[src/rtl/rx_control_if.sv]
// Signal bundle between the UART receive timing controller and its line/data-path neighbours.
// The master drives line and frame configuration; the slave returns sample timing strobes.
interface rx_control_if #(
  parameter int unsigned BAUD_W = 20
);
  logic              rx;
  logic              bit8;
  logic              pen;
  logic [BAUD_W-1:0] baud;
  logic              btu;
  logic              done;
  logic              start;

  modport master (output rx, bit8, pen, baud, input btu, done, start);
  modport slave  (input rx, bit8, pen, baud, output btu, done, start);
endinterface

[src/rtl/rx_control.sv]
// UART receive timing controller: start-bit detection and mid-bit sample strobes.
// Optional macro RXC_FALSE_START_EN: a start bit not still low at its sample point is dropped.
module rx_control #(
  parameter int unsigned BAUD_W = 20
) (
  input logic         clk,
  input logic         reset,
  rx_control_if.slave bus
);

  typedef enum logic [1:0] {StIdle, StStart, StData} state_e;

  state_e            state_q;
  logic              start_q;
  logic [BAUD_W-1:0] tm_cnt_q;
  logic [3:0]        bit_cnt_q;
  logic [BAUD_W-1:0] baud_q;
  logic              bit8_q;
  logic              pen_q;

  logic [BAUD_W-1:0] target_raw;
  logic [BAUD_W-1:0] target;
  logic [3:0]        frame_last;
  logic              tick;
  logic              fin;

  // Half a bit period while centring on the start bit, a full period afterwards.
  always_comb begin
    target_raw = (state_q == StStart) ? (baud_q >> 1) : baud_q;
    target     = (target_raw == '0) ? BAUD_W'(1) : target_raw;
    frame_last = 4'd8 + {3'b000, bit8_q} + {3'b000, pen_q};
    tick       = (state_q != StIdle) && (tm_cnt_q == target - BAUD_W'(1));
    fin        = tick && (state_q == StData) && (bit_cnt_q == frame_last);
  end

  assign bus.btu   = tick;
  assign bus.done  = fin;
  assign bus.start = start_q;

  always_ff @(posedge clk) begin
    if (!reset) begin
      state_q   <= StIdle;
      start_q   <= 1'b0;
      tm_cnt_q  <= '0;
      bit_cnt_q <= '0;
      baud_q    <= '0;
      bit8_q    <= 1'b0;
      pen_q     <= 1'b0;
    end else begin
      unique case (state_q)
        StIdle: begin
          tm_cnt_q  <= '0;
          bit_cnt_q <= '0;
          if (!bus.rx) begin
            state_q <= StStart;
            start_q <= 1'b1;
            baud_q  <= bus.baud;
            bit8_q  <= bus.bit8;
            pen_q   <= bus.pen;
          end
        end
        StStart: begin
          if (tick) begin
            tm_cnt_q <= '0;
`ifdef RXC_FALSE_START_EN
            if (bus.rx) begin
              state_q   <= StIdle;
              start_q   <= 1'b0;
              bit_cnt_q <= '0;
            end else begin
              state_q   <= StData;
              bit_cnt_q <= bit_cnt_q + 4'd1;
            end
`else
            state_q   <= StData;
            bit_cnt_q <= bit_cnt_q + 4'd1;
`endif
          end else begin
            tm_cnt_q <= tm_cnt_q + BAUD_W'(1);
          end
        end
        StData: begin
          if (tick) begin
            tm_cnt_q <= '0;
            if (fin) begin
              state_q   <= StIdle;
              start_q   <= 1'b0;
              bit_cnt_q <= '0;
            end else begin
              bit_cnt_q <= bit_cnt_q + 4'd1;
            end
          end else begin
            tm_cnt_q <= tm_cnt_q + BAUD_W'(1);
          end
        end
        default: begin
          state_q <= StIdle;
          start_q <= 1'b0;
        end
      endcase
    end
  end

endmodule

[src/flat_wrapper.sv]
// flat-port wrapper written by rule: the top's interface ports become plain ports
module rx_control_flat 
#(
  parameter int unsigned BAUD_W = 20
)
  (clk, reset, bus_rx, bus_bit8, bus_pen, bus_baud, bus_btu, bus_done, bus_start);
  rx_control_if #(.BAUD_W(BAUD_W)) bus_i ();
  input logic clk;
  input logic reset;
  input wire logic [$bits(bus_i.rx)-1:0] bus_rx;
  input wire logic [$bits(bus_i.bit8)-1:0] bus_bit8;
  input wire logic [$bits(bus_i.pen)-1:0] bus_pen;
  input wire logic [$bits(bus_i.baud)-1:0] bus_baud;
  output wire logic [$bits(bus_i.btu)-1:0] bus_btu;
  output wire logic [$bits(bus_i.done)-1:0] bus_done;
  output wire logic [$bits(bus_i.start)-1:0] bus_start;
  assign bus_i.rx = bus_rx;
  assign bus_i.bit8 = bus_bit8;
  assign bus_i.pen = bus_pen;
  assign bus_i.baud = bus_baud;
  assign bus_btu = bus_i.btu;
  assign bus_done = bus_i.done;
  assign bus_start = bus_i.start;
  rx_control #(.BAUD_W(BAUD_W)) u_core (.clk(clk), .reset(reset), .bus(bus_i));
endmodule
[config.mk]
export PLATFORM = ihp-sg13g2
export DESIGN_NAME = rx_control_flat
export DESIGN_NICKNAME = d
export VERILOG_FILES = /design/src/rtl/rx_control_if.sv /design/src/rtl/rx_control.sv /design/src/flat_wrapper.sv
export SDC_FILE = /design/constraint.sdc
export NUM_CORES = 1
export LEC_CHECK = 0
export BUFFER_PORTS_ARGS = -buffer_cell sg13g2_buf_4
export CORE_ASPECT_RATIO = 1.5
export CORE_MARGIN = 22
export CORE_UTILIZATION = 55
export CTS_BUF_LIST = sg13g2_buf_16
export CTS_CLUSTER_SIZE = 8
export DETAILED_ROUTE_END_ITERATION = 16
export PLACE_DENSITY = 0.74
export SLEW_MARGIN = 20
export SYNTH_ARGS = -nofsm -noshare
export SYNTH_HDL_FRONTEND = slang
export SYNTH_SLANG_ARGS = --single-unit
[constraint.sdc]
create_clock -name clk -period 2.9 [get_ports clk]
set_input_delay 0.145 -clock clk [delete_from_list [all_inputs] [get_ports clk]]
set_output_delay 0.145 -clock clk [all_outputs]
set_load 0.02 [all_outputs]
After elaboration in Yosys (flattened, before gate mapping)
Index checks and enable logic that the tools add are counted.
Word-level totals
  flip-flop bits (word level): 49
  input bits: 25
  output and inout bits: 3
Operators by class
  add/sub/neg operators: 5
  equality and inequality tests: 8
  multiplexer cells: 17
  bitwise gates (word level): 2
  reduce and logical (&&, ||, !) cells: 13
Operator list (count)
  $mux W20: 3
  $pmux W20 S2: 1
  $add A20 B1 Y20 const B: 1
  $eq A20 B20 Y1: 1
  $logic_not A20 Y1: 1
  $sub A20 B1 Y20 const B: 1
  $mux W4: 3
  $pmux W4 S3: 1
  $mux W2: 4
  $ne A2 B2 Y1 const B: 4
  $reduce_and A4 Y1: 2
  $pmux W2 S3: 1
  $add A4 B1 Y4: 1
  $add A4 B1 Y4 const A: 1
  $add A4 B1 Y4 const B: 1
  $eq A4 B4 Y1: 1
  $reduce_bool A2 Y1: 2
  $logic_and A1 B1 Y1: 3
  $mux W1: 3
  $pmux W1 S3: 1
  $reduce_and A3 Y1: 1
  $reduce_bool A3 Y1: 1
  $eq A2 B1 Y1 const B: 1
  $eq A2 B2 Y1 const B: 1
  4 further kinds: 5

Logic depth before layout (Yosys ltp)
Gate-level depths: netlist of run 1.
  word-level depth: 12
  mapped depth: 16

Worst setup path after synthesis of run 1
Ideal clock, no wire load.
  path kind: register to output
  from: register u_core.state_q[0]
  to: output port bus_done
  arrival time: 2.013 ns
  data required time: 2.755 ns
  slack: 0.742 ns
  stages on the path, launching flop included: 14
  buffers on the path: 3
  path through: dfrbpq_1 > nor2b_2 > buf_4 > o21ai_1 > nor4_2 > nand2_2 > or4_1 > a221oi_1 > nand4_1 > nor4_2 > buf_8 > nand2_2 > buf_4 > nor3_1
Between the ends
  longest elaborated chain between the ends: 9
  elaborated cells between the ends (all ways): 11
  those cells by class: 1 x add/sub; 3 x eq/ne; 2 x mux; 5 x reduce/logical
Ends and longest elaborated chain
  from (decl): RTL line rx_control.sv:13  | state_e state_q;
  from (signal assigned): RTL line rx_control.sv:42  | state_q <= StIdle;
  from (signal assigned): RTL line rx_control.sv:55  | state_q <= StStart;
  from (signal assigned): RTL line rx_control.sv:75  | state_q <= StData;
  $eq A2 B1 Y1: RTL line rx_control.sv:29  | target_raw = (state_q == StStart) ? (baud_q >> 1) : baud_q;
  $mux W20: RTL line rx_control.sv:29
  $logic_not A20 Y1: RTL line rx_control.sv:30  | target = (target_raw == '0) ? BAUD_W'(1) : target_raw;
  $mux W20: RTL line rx_control.sv:30
  $sub A20 B1 Y20: RTL line rx_control.sv:32  | tick = (state_q != StIdle) && (tm_cnt_q == target - BAUD_W'(1));
  $eq A20 B20 Y1: RTL line rx_control.sv:32
  $logic_and A1 B1 Y1: RTL line rx_control.sv:32
  $logic_and A1 B1 Y1 * (2 in a row): RTL line rx_control.sv:33  | fin = tick && (state_q == StData) && (bit_cnt_q == frame_last);
  to (decl): RTL line flat_wrapper.sv:15  | output wire logic [$bits(bus_i.done)-1:0] bus_done;
Mark *: on every way between the ends. The rest lies on a longest branch, timed or not.

Final worst setup path of run 1
  from: register u_core.state_q[1]
  to: output port bus_done
Same word-level chain as after synthesis.

==> reports/results.md, run 1 <==
| Metric | This run | Unit |
|---|---|---|
| Status | finished, final reports clean | - |
| Sequential cell area | 0.00240 | mm^2 |
| Worst voltage drop across the vdd grid | 3020 | uV |
| Residual antenna-violating net count after detailed routing | 0 | - |
| Total grt overflow | 0 | - |
| Number of global-route vias before repair | 3992 | - |
| Highest cell delay on the worst timing path | 310 | ps |
| Worst slew margin relative to its limit | 79.1 | % |
| Highest attainable clock frequency | 369 | MHz |
| Initial antenna violation count | 0 | - |
| Multiplexer area fraction after synthesis | 2.20 | % |
| Antenna cells | 0 | - |
| Number of rows in the core area | 37 | - |
| Static power due to leakage | 0.328 | uW |
| Critical path required time | 2760 | ps |
| RSZ-0062 raised after global routing | false | - |
| Multi-input gate area | 0.00434 | mm^2 |
| Main combinational cell family by area after synthesis | simple AND/OR/NAND/NOR gates | - |
| Period utilisation layout | 93.4 | % |
| Fraction of the mapped netlist area in simple logic gates | 31.8 | % |
| Routed Wire Length | 15.3 | mm |
| Most common library cells after synthesis | 64 x sg13g2_a21oi_1, 49 x sg13g2_dfrbpq_1, 48 x sg13g2_nand2_1 | - |
| Slowest cell on crit path | sg13g2_nor4_2 | - |
| Post-placement cell count | 630 | - |
| Number of H-tree levels | 3 | - |
| Hold WS | 150 | ps |
| Clock share of power | 34.2 | % |
| Seq/Total Area, Yosys | 32.3 | % |
| Buffers on Ports | 27 | - |
| Total number of vias | 4176 | - |
| Pwr per Cell Area | 233 | mW/mm^2 |
| Number of distinct standard cells referenced by the synthesized netlist | 36 | - |
| Xor and xnor area share after synthesis | 4.29 | % |
| Cts hold-fix bufs | 0 | - |
| Worst min path class | input port to flip-flop | - |
| Crit path capture type | primary output | - |
| Worst EP arrival | 2560 | ps |
| Cell family contributing the most delay on the critical path | simple AND/OR/NAND/NOR gates | - |
| Post-layout nets | 666 | - |
| Synthesis warning total | 1 | - |
| GR peak layer | Metal2 | - |
| Final-report setup violation count | 0 | - |
| Post-Synthesis Cell Area | 0.00744 | mm^2 |
| Main area contributors after synthesis | sg13g2_dfrbpq_1 32%, sg13g2_a21oi_1 7.8%, sg13g2_o21ai_1 5.7% | - |
| Last weighted congestion value of the routability-driven placer | 0.534 | - |
| Internal power summed over all cells | 1540 | uW |
| Pin count of the biggest net entering global routing | 9 | - |
| Post-DR wirelength/cell | 23.7 | um |
| Effective utilization at floorplan | 56.2 | % |
| GRT Overall Usage | 8.47 | % |
| Maximum buffer depth of the clock tree | 2 | - |
| Fillers | 767 | - |
| Total half-perimeter wirelength after legalization and detailed placement | 12.4 | mm |
| Post-CTS clock slew at the launch and capture registers of the worst setup and hold paths | 20 | ps |
| Global-route track usage on Metal3 | 10.6 | % |
| Syn Area/Cell | 13.3 | um^2 |
| Switching share of power | 21.6 | % |
| Crit path cell chain | nand2b_1, buf_2, a21o_1, nor3_2, o21ai_1, a221oi_1, xnor2_1, nand4_1, nor4_2, nand2_2, nor3_1, buf_4 | - |
| Die footprint | 0.0259 | mm^2 |
| Ratio of cells with drive above 1 in the final layout | 8.51 | % |
| Total cell area at the placement stage | 0.00799 | mm^2 |
| Metal4 usage | 1.19 | % |
| Transition time at the pin with the least slew margin | 525 | ps |
| Drt initial violations | 346 | - |
| Die Span X | 139 | um |
| Final core utilization | 63.8 | % |
| Buffers & Inverters on Critical Path | 2 | - |
| Max capacitance violation total | 0 | - |
| Area of all placed cells without fillers | 0.00844 | mm^2 |
| Length of the first detailed-routing pass in iterations | 4 | - |
| TritonCTS buffer count | 9 | - |
| Count of endpoints failing hold in the final timing report | 0 | - |
| Final non-filler cell total | 646 | - |
| Number of cells upsized or downsized after cts | 0 | - |
| Most frequently used flop master after synthesis | sg13g2_dfrbpq_1 | - |
| CTS tree | done | - |
| Cells after Synth | 561 | - |
| Mean number of vias per cell | 6.46 | - |
| Standard cell core area | 0.0132 | mm^2 |
| Most frequent cell after synthesis | sg13g2_a21oi_1 | - |
| Global-route wire length before repair | 24.8 | mm |
| Share of Yosys cell area claimed by the top area cell type | 32.3 | % |
| Cell type contributing the most total cell area after synthesis | sg13g2_dfrbpq_1 | - |
| Die Span Y | 186 | um |
| Number of well taps | 0 | - |
| Type of the setup path with the least slack | flip-flop to primary output | - |
| IO Pins | 28 | - |
| Number of setup buffers added after CTS | 0 | - |
| Highest net fanout along the worst path | 8 | - |
| Compound-gate portion of the synthesized area | 20.0 | % |
| CTS sink count | 49 | - |
| Number of DRC violations after detailed routing | 0 | - |
| Final setup skew | 2.97 | ps |
| Clock latency on the worst-skew pair | 160 | ps |
| Number of max-fanout violations in the final report | 0 | - |
| Register bit count reported by yosys | 49 | - |
| Type of element launching the critical path | flip-flop | - |
| Final setup TNS | 0 | ps |
| Clock period minus worst slack | 2710 | ps |
| Metal2 Use GR | 24.2 | % |
| Power dissipated by switching net loads | 426 | uW |
| Area growth, synth to finish | 13.5 | % |
| Logic pwr share | 16.9 | % |
| CTS root buf | sg13g2_buf_16 | - |
| Fraction of power consumed by sequential logic | 48.9 | % |
| Final max-slew violation count | 0 | - |
## metrics by stage
stage | worst slack, ps | power (uW)
floorplan | 742 | 1210
CTS | 204 | 1970
global placement | 379 | 1290
detailed placement | 292 | 1290
global route | 43.7 | 2040
finish | 190 | 1970
## path summary, 6_finish.rpt
kind	start	endpoint	slack [ps]	cells past startpoint
max reg2reg	u_core.state_q[1]	u_core.bit_cnt_q[2]	230	13
min reg2reg	u_core.bit8_q	u_core.bit8_q	320	2
min	bus_baud[7]	u_core.baud_q[7]	150	3
max	u_core.state_q[1]	bus_done	190	12
## area by class of cell
type	count	area share, %
tie	49	4.21
multi-input combinational	430	51.4
clock buffer	9	4.83
clock inverter	7	0.451
sequential	49	28.4
inverter	26	1.68
timing repair buffer	76	8.98
## power by group through the flow
stage | clock (uW) | combinational [uW] | sequential, uW
6_report | 673 | 333 | 961
5_1_grt | 709 | 367 | 963
4_1_cts | 681 | 326 | 961
3_5_place_dp | 0 | 325 | 968
3_3_place_gp | 0 | 320 | 967
2_1_floorplan | 0 | 257 | 957
## tightest hold or removal path: cells and delay by family
family          cells  cell delay [ps]
compound gates      1               50
buf+inv             1               60
simple gates        1               30
## metal layers
metal   routed length (um)  up-vias
Metal5                  64        -
Metal3                5670      205
Metal2                8180     1853
Metal1                   -     2108
Metal4                1400       10
## state kept, by name, summed over array words and instances, names as in the netlist
| register | count |
|---|---|
| u_core.bit8_q | 1 |
| u_core.bus.start | 1 |
| u_core.pen_q | 1 |
| u_core.state_q | 2 |
| u_core.bit_cnt_q | 4 |
| u_core.tm_cnt_q | 20 |
| u_core.baud_q | 20 |
## kinds of logic after synthesis
group	count (synthesis)
muxes	9
and+or+nand+nor	251
buffers and inverters	81
DFF	49
other	1
xor gates and xnor gates	22
AOI/OAI and AO/OA	148
## cells in the final DEF (no fill, tap or decap), types with 3 or more instances in the layout
| cell type | instances |
|---|---|
| sg13g2_xnor2_1 | 16 |
| sg13g2_a21o_1 | 6 |
| sg13g2_mux2_1 | 9 |
| sg13g2_nor2b_1 | 6 |
| sg13g2_nand2_1 | 48 |
| sg13g2_nand4_1 | 17 |
| sg13g2_and2_1 | 22 |
| sg13g2_a21oi_2 | 5 |
| sg13g2_nand2_2 | 3 |
| sg13g2_o21ai_1 | 47 |
| sg13g2_inv_1 | 33 |
| sg13g2_nor4_2 | 3 |
| sg13g2_tiehi | 49 |
| sg13g2_or4_1 | 6 |
| sg13g2_or2_1 | 6 |
| sg13g2_and4_1 | 9 |
| sg13g2_buf_1 | 46 |
| sg13g2_buf_4 | 28 |
| sg13g2_dfrbpq_1 | 49 |
| sg13g2_a21oi_1 | 64 |
| sg13g2_nor2_1 | 38 |
| sg13g2_xor2_1 | 6 |
| sg13g2_nand3_1 | 15 |
| sg13g2_nand2b_1 | 32 |
| sg13g2_nor4_1 | 8 |
| sg13g2_and3_1 | 8 |
| sg13g2_a221oi_1 | 14 |
| sg13g2_buf_16 | 9 |
| sg13g2_nand3b_1 | 6 |
| sg13g2_nor3_1 | 18 |
| sg13g2_a22oi_1 | 12 |
Power figures use the tool's default switching activity.
==> inputs of run 2 (changes only) <==
Settings changed: RECOVER_POWER set to 25.
==> reports/results.md, run 2 (synthesis results as in run 1) <==
| Metric | This run | Unit | Delta |
|---|---|---|---|
| IO Pins | 28 | - | unchanged |
| Worst slew margin relative to its limit | 79.1 | % | about the same |
| Fillers | 769 | - | +0.26% |
| Buffers on Ports | 27 | - | unchanged |
| Sequential cell area | 0.00240 | mm^2 | unchanged |
| Highest cell delay on the worst timing path | 310 | ps | about the same |
| Critical path required time | 2760 | ps | about the same |
| Pin count of the biggest net entering global routing | 9 | - | unchanged |
| CTS sink count | 49 | - | unchanged |
| Antenna cells | 0 | - | unchanged |
| Routed Wire Length | 15.3 | mm | about the same |
| Pwr per Cell Area | 233 | mW/mm^2 | +0.13% |
| Clock period minus worst slack | 2720 | ps | +11.9 ps |
| Worst min path class | input port to flip-flop | - |  |
| Worst reg2reg startpoint | u_core.state_q[1] | - |  |
| Die footprint | 0.0259 | mm^2 | unchanged |
| Total half-perimeter wirelength after legalization and detailed placement | 12.4 | mm | unchanged |
| CTS root buf | sg13g2_buf_16 | - |  |
| Most common cell after layout, fill and taps aside | sg13g2_a21oi_1 | - |  |
| Top flop regs | u_core.baud_q (20), u_core.tm_cnt_q (20), u_core.bit_cnt_q (4) | - |  |
| Logic pwr share | 16.9 | % | about the same |
| Drt initial violations | 343 | - | -0.87% |
| TritonCTS buffer count | 9 | - | unchanged |
| Mean number of vias per cell | 6.47 | - | about the same |
| Worst EP arrival | 2580 | ps | +20 ps |
| Post-DR wirelength/cell | 23.7 | um | about the same |
| Clock share of power | 34.2 | % | about the same |
| Ratio of cells with drive above 1 in the final layout | 8.20 | % | -0.31 points |
| Type of the setup path with the least slack | flip-flop to primary output | - |  |
| Maximum buffer depth of the clock tree | 2 | - | unchanged |
| Status | finished, final reports clean | - |  |
| Period utilisation layout | 93.9 | % | +0.41 points |
| Die Span X | 139 | um | unchanged |
| Hold Path Depth | 3 | - | unchanged |
| Crit path capture type | primary output | - |  |
| Routed wl Metal4 | 1.41 | mm | +0.21% |
| Initial antenna violation count | 0 | - | unchanged |
| Clock latency on the worst-skew pair | 170 | ps | about the same |
| Final max-slew violation count | 0 | - | unchanged |
| Final setup skew | 2.93 | ps | -0.0360 ps |
| Power dissipated by switching net loads | 427 | uW | +0.34% |
| Area growth, synth to finish | 13.4 | % |  |
| Type of element launching the critical path | flip-flop | - |  |
| Crit path cell chain | nand2b_1, buf_2, a21o_1, nor3_2, o21ai_1, a221oi_1, xnor2_1, nand4_1, nor4_2, nand2_2, nor3_1, buf_4 | - |  |
| Number of well taps | 0 | - | unchanged |
| Post-layout nets | 666 | - | unchanged |
| Residual antenna-violating net count after detailed routing | 0 | - | unchanged |
| Max capacitance violation total | 0 | - | unchanged |
| Fraction of power consumed by sequential logic | 48.8 | % | about the same |
| Number of cells upsized or downsized after cts | 0 | - | unchanged |
| Number of DRC violations after detailed routing | 0 | - | unchanged |
| Slowest cell on crit path | sg13g2_nor4_2 | - |  |
| Most used cells in the layout excluding fill and tap cells | 64 x sg13g2_a21oi_1, 49 x sg13g2_dfrbpq_1, 49 x sg13g2_tiehi | - |  |
| Global-route wire length before repair | 24.8 | mm | unchanged |
| Total grt overflow | 0 | - | unchanged |
| Destination of the worst register-to-register timing path | u_core.bit_cnt_q[2] | - |  |
| WHS Endpoint | u_core.baud_q[7] | - |  |
| Final setup TNS | 0 | ps | unchanged |
| Number of setup buffers added after CTS | 0 | - | unchanged |
| Last weighted congestion value of the routability-driven placer | 0.534 | - | unchanged |
| Worst min-delay path startpoint | bus_baud[7] | - |  |
| Number of global-route vias before repair | 3992 | - | unchanged |
| Total number of vias | 4179 | - | +0.072% |
| Number of max-fanout violations in the final report | 0 | - | unchanged |
| Count of endpoints failing hold in the final timing report | 0 | - | unchanged |
| Multi-input gate area | 0.00434 | mm^2 | unchanged |
| Highest attainable clock frequency | 367 | MHz | -0.44% |
| Die Span Y | 186 | um | unchanged |
| Register-to-register setup slack | 210 | ps | -20 ps |
| Highest net fanout along the worst path | 8 | - | unchanged |
| WL Metal2 | 8.18 | mm | -0.11% |
| Final-report setup violation count | 0 | - | unchanged |
| Effective utilization at floorplan | 56.2 | % | unchanged |
| RSZ-0062 raised after global routing | false | - |  |
| GRT Overall Usage | 8.47 | % | unchanged |
| Post-CTS clock slew at the launch and capture registers of the worst setup and hold paths | 20 | ps | about the same |
| Cts hold-fix bufs | 0 | - | unchanged |
| CTS tree | done | - |  |
| Number of H-tree levels | 3 | - | unchanged |
| Switching share of power | 21.7 | % | +0.068 points |
| Internal power summed over all cells | 1540 | uW | about the same |
| Reg2Reg Depth | 13 | - | unchanged |
| Overall Power | 1970 | uW | about the same |
| Metal3 layer wire length in the routed design | 5.74 | mm | +1.3% |
| Transition time at the pin with the least slew margin | 525 | ps | -0.00393 ps |
| Static power due to leakage | 0.328 | uW | about the same |
| Standard cell core area | 0.0132 | mm^2 | unchanged |
| Worst voltage drop across the vdd grid | 3020 | uV | about the same |
| Number of rows in the core area | 37 | - | unchanged |
| Length of the first detailed-routing pass in iterations | 5 | - | +1 |
[run 2: cell types whose count changed in the layout (fill, tap and decap cells not counted)]
cell | previous run | this run
sg13g2_buf_1 | 46 | 48
sg13g2_buf_4 | 28 | 27
sg13g2_buf_2 | 2 | 1
[run 2: worst max path at each step]
stage / depth (start not counted) / endpoint / start
2_1_floorplan: 13 / bus_done / u_core.state_q[0]
3_3_place_gp: 14 / u_core.bit_cnt_q[2] / u_core.state_q[1]
3_5_place_dp: 13 / u_core.bit_cnt_q[2] / u_core.state_q[1]
4_1_cts: 12 / bus_done / u_core.state_q[1]
5_1_grt: 12 / bus_done / u_core.state_q[1]
6_report: 12 / bus_done / u_core.state_q[1]
[run 2: critical path, delay by kind of cell, from the launching register on]
family | cells | cell delay, ps
flops | 1 | 240
simple gates | 6 | 1130
buf+inv | 2 | 290
xor+xnor | 1 | 150
compound gates | 3 | 600
[run 2: through the flow]
step           std cells  utilization, %  area (um^2)  worst slack [ps]  hold WS (ps)
2_1_floorplan        609               -         7790               742           251
3_3_place_gp         630            60.4         7990               379           314
3_5_place_dp         630            60.4         7990               292           314
4_1_cts              646            63.8         8440               204           135
5_1_grt              646            63.8         8440              43.7           133
6_report             646            63.8         8440               178           149
[run 2: area by class of cell]
class	instances	share of cell area, %
multi-input combinational	430	51.5
clock buffer	9	4.84
tie	49	4.22
inverter	26	1.68
clock inverter	7	0.452
timing repair buffer	76	8.88
sequential	49	28.5
[run 2: metal layers]
metal	track usage [%]	share of wire (%)	vias up
Metal5	0	0.065	-
Metal4	1.19	9.2	4
Metal3	10.6	37	214
Metal2	24.2	53	1853
Metal1	-	-	2108
[run 2: power groups by stage]
stage | clock (uW) | combinational (uW) | sequential, uW
finish | 674 | 333 | 961
global route | 709 | 366 | 963
CTS | 681 | 326 | 961
detailed placement | 0 | 325 | 968
global placement | 0 | 320 | 967
floorplan | 0 | 257 | 957
==> inputs of run 3 (changes only) <==
Settings changed: CORE_MARGIN 22 to 20, MAX_ROUTING_LAYER set to Metal4.
==> reports/results.md, run 3 (synthesis results as in run 1) <==
| Metric | This run | Unit | Delta |
|---|---|---|---|
| Reg2Reg Depth | 13 | - | unchanged |
| CTS tree | done | - |  |
| Die Span Y | 182 | um | -2.1% |
| Total half-perimeter wirelength after legalization and detailed placement | 12.2 | mm | -2.1% |
| Crit. path cell count | 11 | - | -1 |
| Initial antenna violation count | 0 | - | unchanged |
| Cts hold-fix bufs | 0 | - | unchanged |
| Crit path cell chain | nor2b_2, o21ai_1, or4_1, o21ai_1, xnor2_1, o21ai_1, a221oi_1, nor2b_2, nand2_2, nor3_1, buf_4 | - |  |
| Antenna cells | 0 | - | unchanged |
| Area of all placed cells without fillers | 0.00841 | mm^2 | -0.34% |
| Highest attainable clock frequency | 382 | MHz | +4.1% |
| Worst EP arrival | 2470 | ps | -110 ps |
| Pin count of the biggest net entering global routing | 9 | - | unchanged |
| Routed Wire Length | 15.2 | mm | -0.91% |
| Standard cell core area | 0.0129 | mm^2 | -2.7% |
| Post-CTS clock slew at the launch and capture registers of the worst setup and hold paths | 20 | ps | about the same |
| Final-report setup violation count | 0 | - | unchanged |
| Die Span X | 135 | um | -2.9% |
| Pwr per Cell Area | 233 | mW/mm^2 | about the same |
| Last weighted congestion value of the routability-driven placer | 0.634 | - | +19% |
| Most common cell type on the critical path | sg13g2_o21ai_1 | - |  |
| Total grt overflow | 0 | - | unchanged |
| Worst voltage drop across the vdd grid | 3700 | uV | +22% |
| Drt initial violations | 290 | - | -15% |
| Crit path capture type | primary output | - |  |
| Number of rows in the core area | 36 | - | -2.7% |
| Buffers on Ports | 27 | - | unchanged |
| RSZ-0062 raised after global routing | false | - |  |
| Period utilisation layout | 90.2 | % | -3.7 points |
| Number of DRC violations after detailed routing | 0 | - | unchanged |
| Maximum buffer depth of the clock tree | 2 | - | unchanged |
| Count of endpoints failing hold in the final timing report | 0 | - | unchanged |
| CTS sink count | 49 | - | unchanged |
| Number of global-route vias before repair | 3910 | - | -2.1% |
| Final setup skew | 6.27 | ps | +3.34 ps |
| IO Pins | 28 | - | unchanged |
| Transition time at the pin with the least slew margin | 558 | ps | +32.7 ps |
| Total number of vias | 4228 | - | +1.2% |
| Number of max-fanout violations in the final report | 0 | - | unchanged |
| Effective utilization at floorplan | 57.8 | % | +1.6 points |
| CTS root buf | sg13g2_buf_16 | - |  |
| Highest net fanout along the worst path | 7 | - | -1 |
| Critical path required time | 2760 | ps | about the same |
| Area growth, synth to finish | 13.0 | % |  |
| Max capacitance violation total | 0 | - | unchanged |
| Ratio of cells with drive above 1 in the final layout | 8.09 | % | -0.12 points |
| Buffers & Inverters on Critical Path | 1 | - | -1 |
| Final max-slew violation count | 0 | - | unchanged |
| Post-layout nets | 663 | - | -0.45% |
| GRT Overall Usage | 12.1 | % | +3.7 points |
| Total cell area at the placement stage | 0.00794 | mm^2 | -0.68% |
| Top flop regs | u_core.baud_q (20), u_core.tm_cnt_q (20), u_core.bit_cnt_q (4) | - |  |
| Type of element launching the critical path | flip-flop | - |  |
| Final setup TNS | 0 | ps | unchanged |
| Fillers | 705 | - | -8.3% |
| Worst min path class | input port to flip-flop | - |  |
| Most used cells in the layout excluding fill and tap cells | 64 x sg13g2_a21oi_1, 49 x sg13g2_dfrbpq_1, 49 x sg13g2_tiehi | - |  |
| Post-DR wirelength/cell | 23.6 | um | -0.44% |
| Length of the first detailed-routing pass in iterations | 4 | - | -1 |
| Clock period minus worst slack | 2620 | ps | -106 ps |
| Static power due to leakage | 0.312 | uW | -4.9% |
| TritonCTS buffer count | 9 | - | unchanged |
| Number of well taps | 0 | - | unchanged |
| Die footprint | 0.0246 | mm^2 | -5.0% |
| Mean number of vias per cell | 6.58 | - | +1.6% |
| Highest cell delay on the worst timing path | 340 | ps | +30 ps |
| Clock latency on the worst-skew pair | 170 | ps | about the same |
| Slowest cell on crit path | sg13g2_or4_1 | - |  |
| Cell family contributing the most delay on the critical path | simple AND/OR/NAND/NOR gates | - |  |
| Hold Path Depth | 3 | - | unchanged |
| Type of the setup path with the least slack | flip-flop to primary output | - |  |
| Global-route wire length before repair | 24.4 | mm | -1.2% |
| Number of H-tree levels | 3 | - | unchanged |
| Most common cell after layout, fill and taps aside | sg13g2_a21oi_1 | - |  |
| Status | finished, final reports clean | - |  |
| Worst slew margin relative to its limit | 77.7 | % | -1.3 points |
| Residual antenna-violating net count after detailed routing | 0 | - | unchanged |
[run 3: cell types whose count changed in the layout (fill, tap and decap cells not counted), sizes merged]
cell / before / now
buf: 85 / 82
[run 3: worst paths after layout]
check,start,endpoint,slack [ps]
max,u_core.state_q[0],bus_done,280
min,bus_baud[5],u_core.baud_q[5],150
max reg2reg,u_core.state_q[0],u_core.tm_cnt_q[16],330
min reg2reg,u_core.bit8_q,u_core.bit8_q,320
[run 3: timing repair]
action                                  in CTS  in global routing
resized for setup                            0                  1
endpoints found under the setup margin       0                  1
setup buffers                                0                  3
[run 3: layout make-up]
class                   count  area (um^2)  area share [%]
multi-input cells         430         4340            51.7
flip-flops and latches     49         2400            28.6
repair buffers             73          720            8.57
clock buffers               9          408            4.86
tie cells                  49          356            4.23
inverters                  26          142            1.68
clock inverters             7         38.1           0.453
[run 3: worst reg2reg max path, delay by kind of cell, from the launching register on]
| family | cells | stage delay, ps |
|---|---|---|
| and+or+nand+nor | 3 | 790 |
| DFF | 1 | 250 |
| AOI/OAI and AO/OA | 7 | 1010 |
| buffers and inverters | 2 | 250 |
| xor gates and xnor gates | 1 | 150 |
[run 3: power breakdown]
group	internal (uW)	switching [uW]	total [uW]
combinational	137	194	331
clock	458	210	669
sequential	943	18.5	961
[run 3: stage by stage]
| stage | hold WS (ps) | setup WS (ps) | power, uW | utilization, % | std cells |
|---|---|---|---|---|---|
| after floorplan | 251 | 742 | 1210 | - | 609 |
| after CTS | 132 | 162 | 1970 | 65.2 | 640 |
| after global placement | 314 | 338 | 1280 | 61.7 | 624 |
| after global routing | 128 | 119 | 2030 | 65.3 | 643 |
| final | 149 | 285 | 1960 | 65.3 | 643 |
| after detailed placement | 311 | 236 | 1290 | 61.7 | 624 |
[run 3: routing by layer]
layer / wire length [um] / track usage, %
Metal2: 7850 / 24.0
Metal3: 5820 / 11.8
Metal4: 1510 / 0.640
Metal5: 0 / -
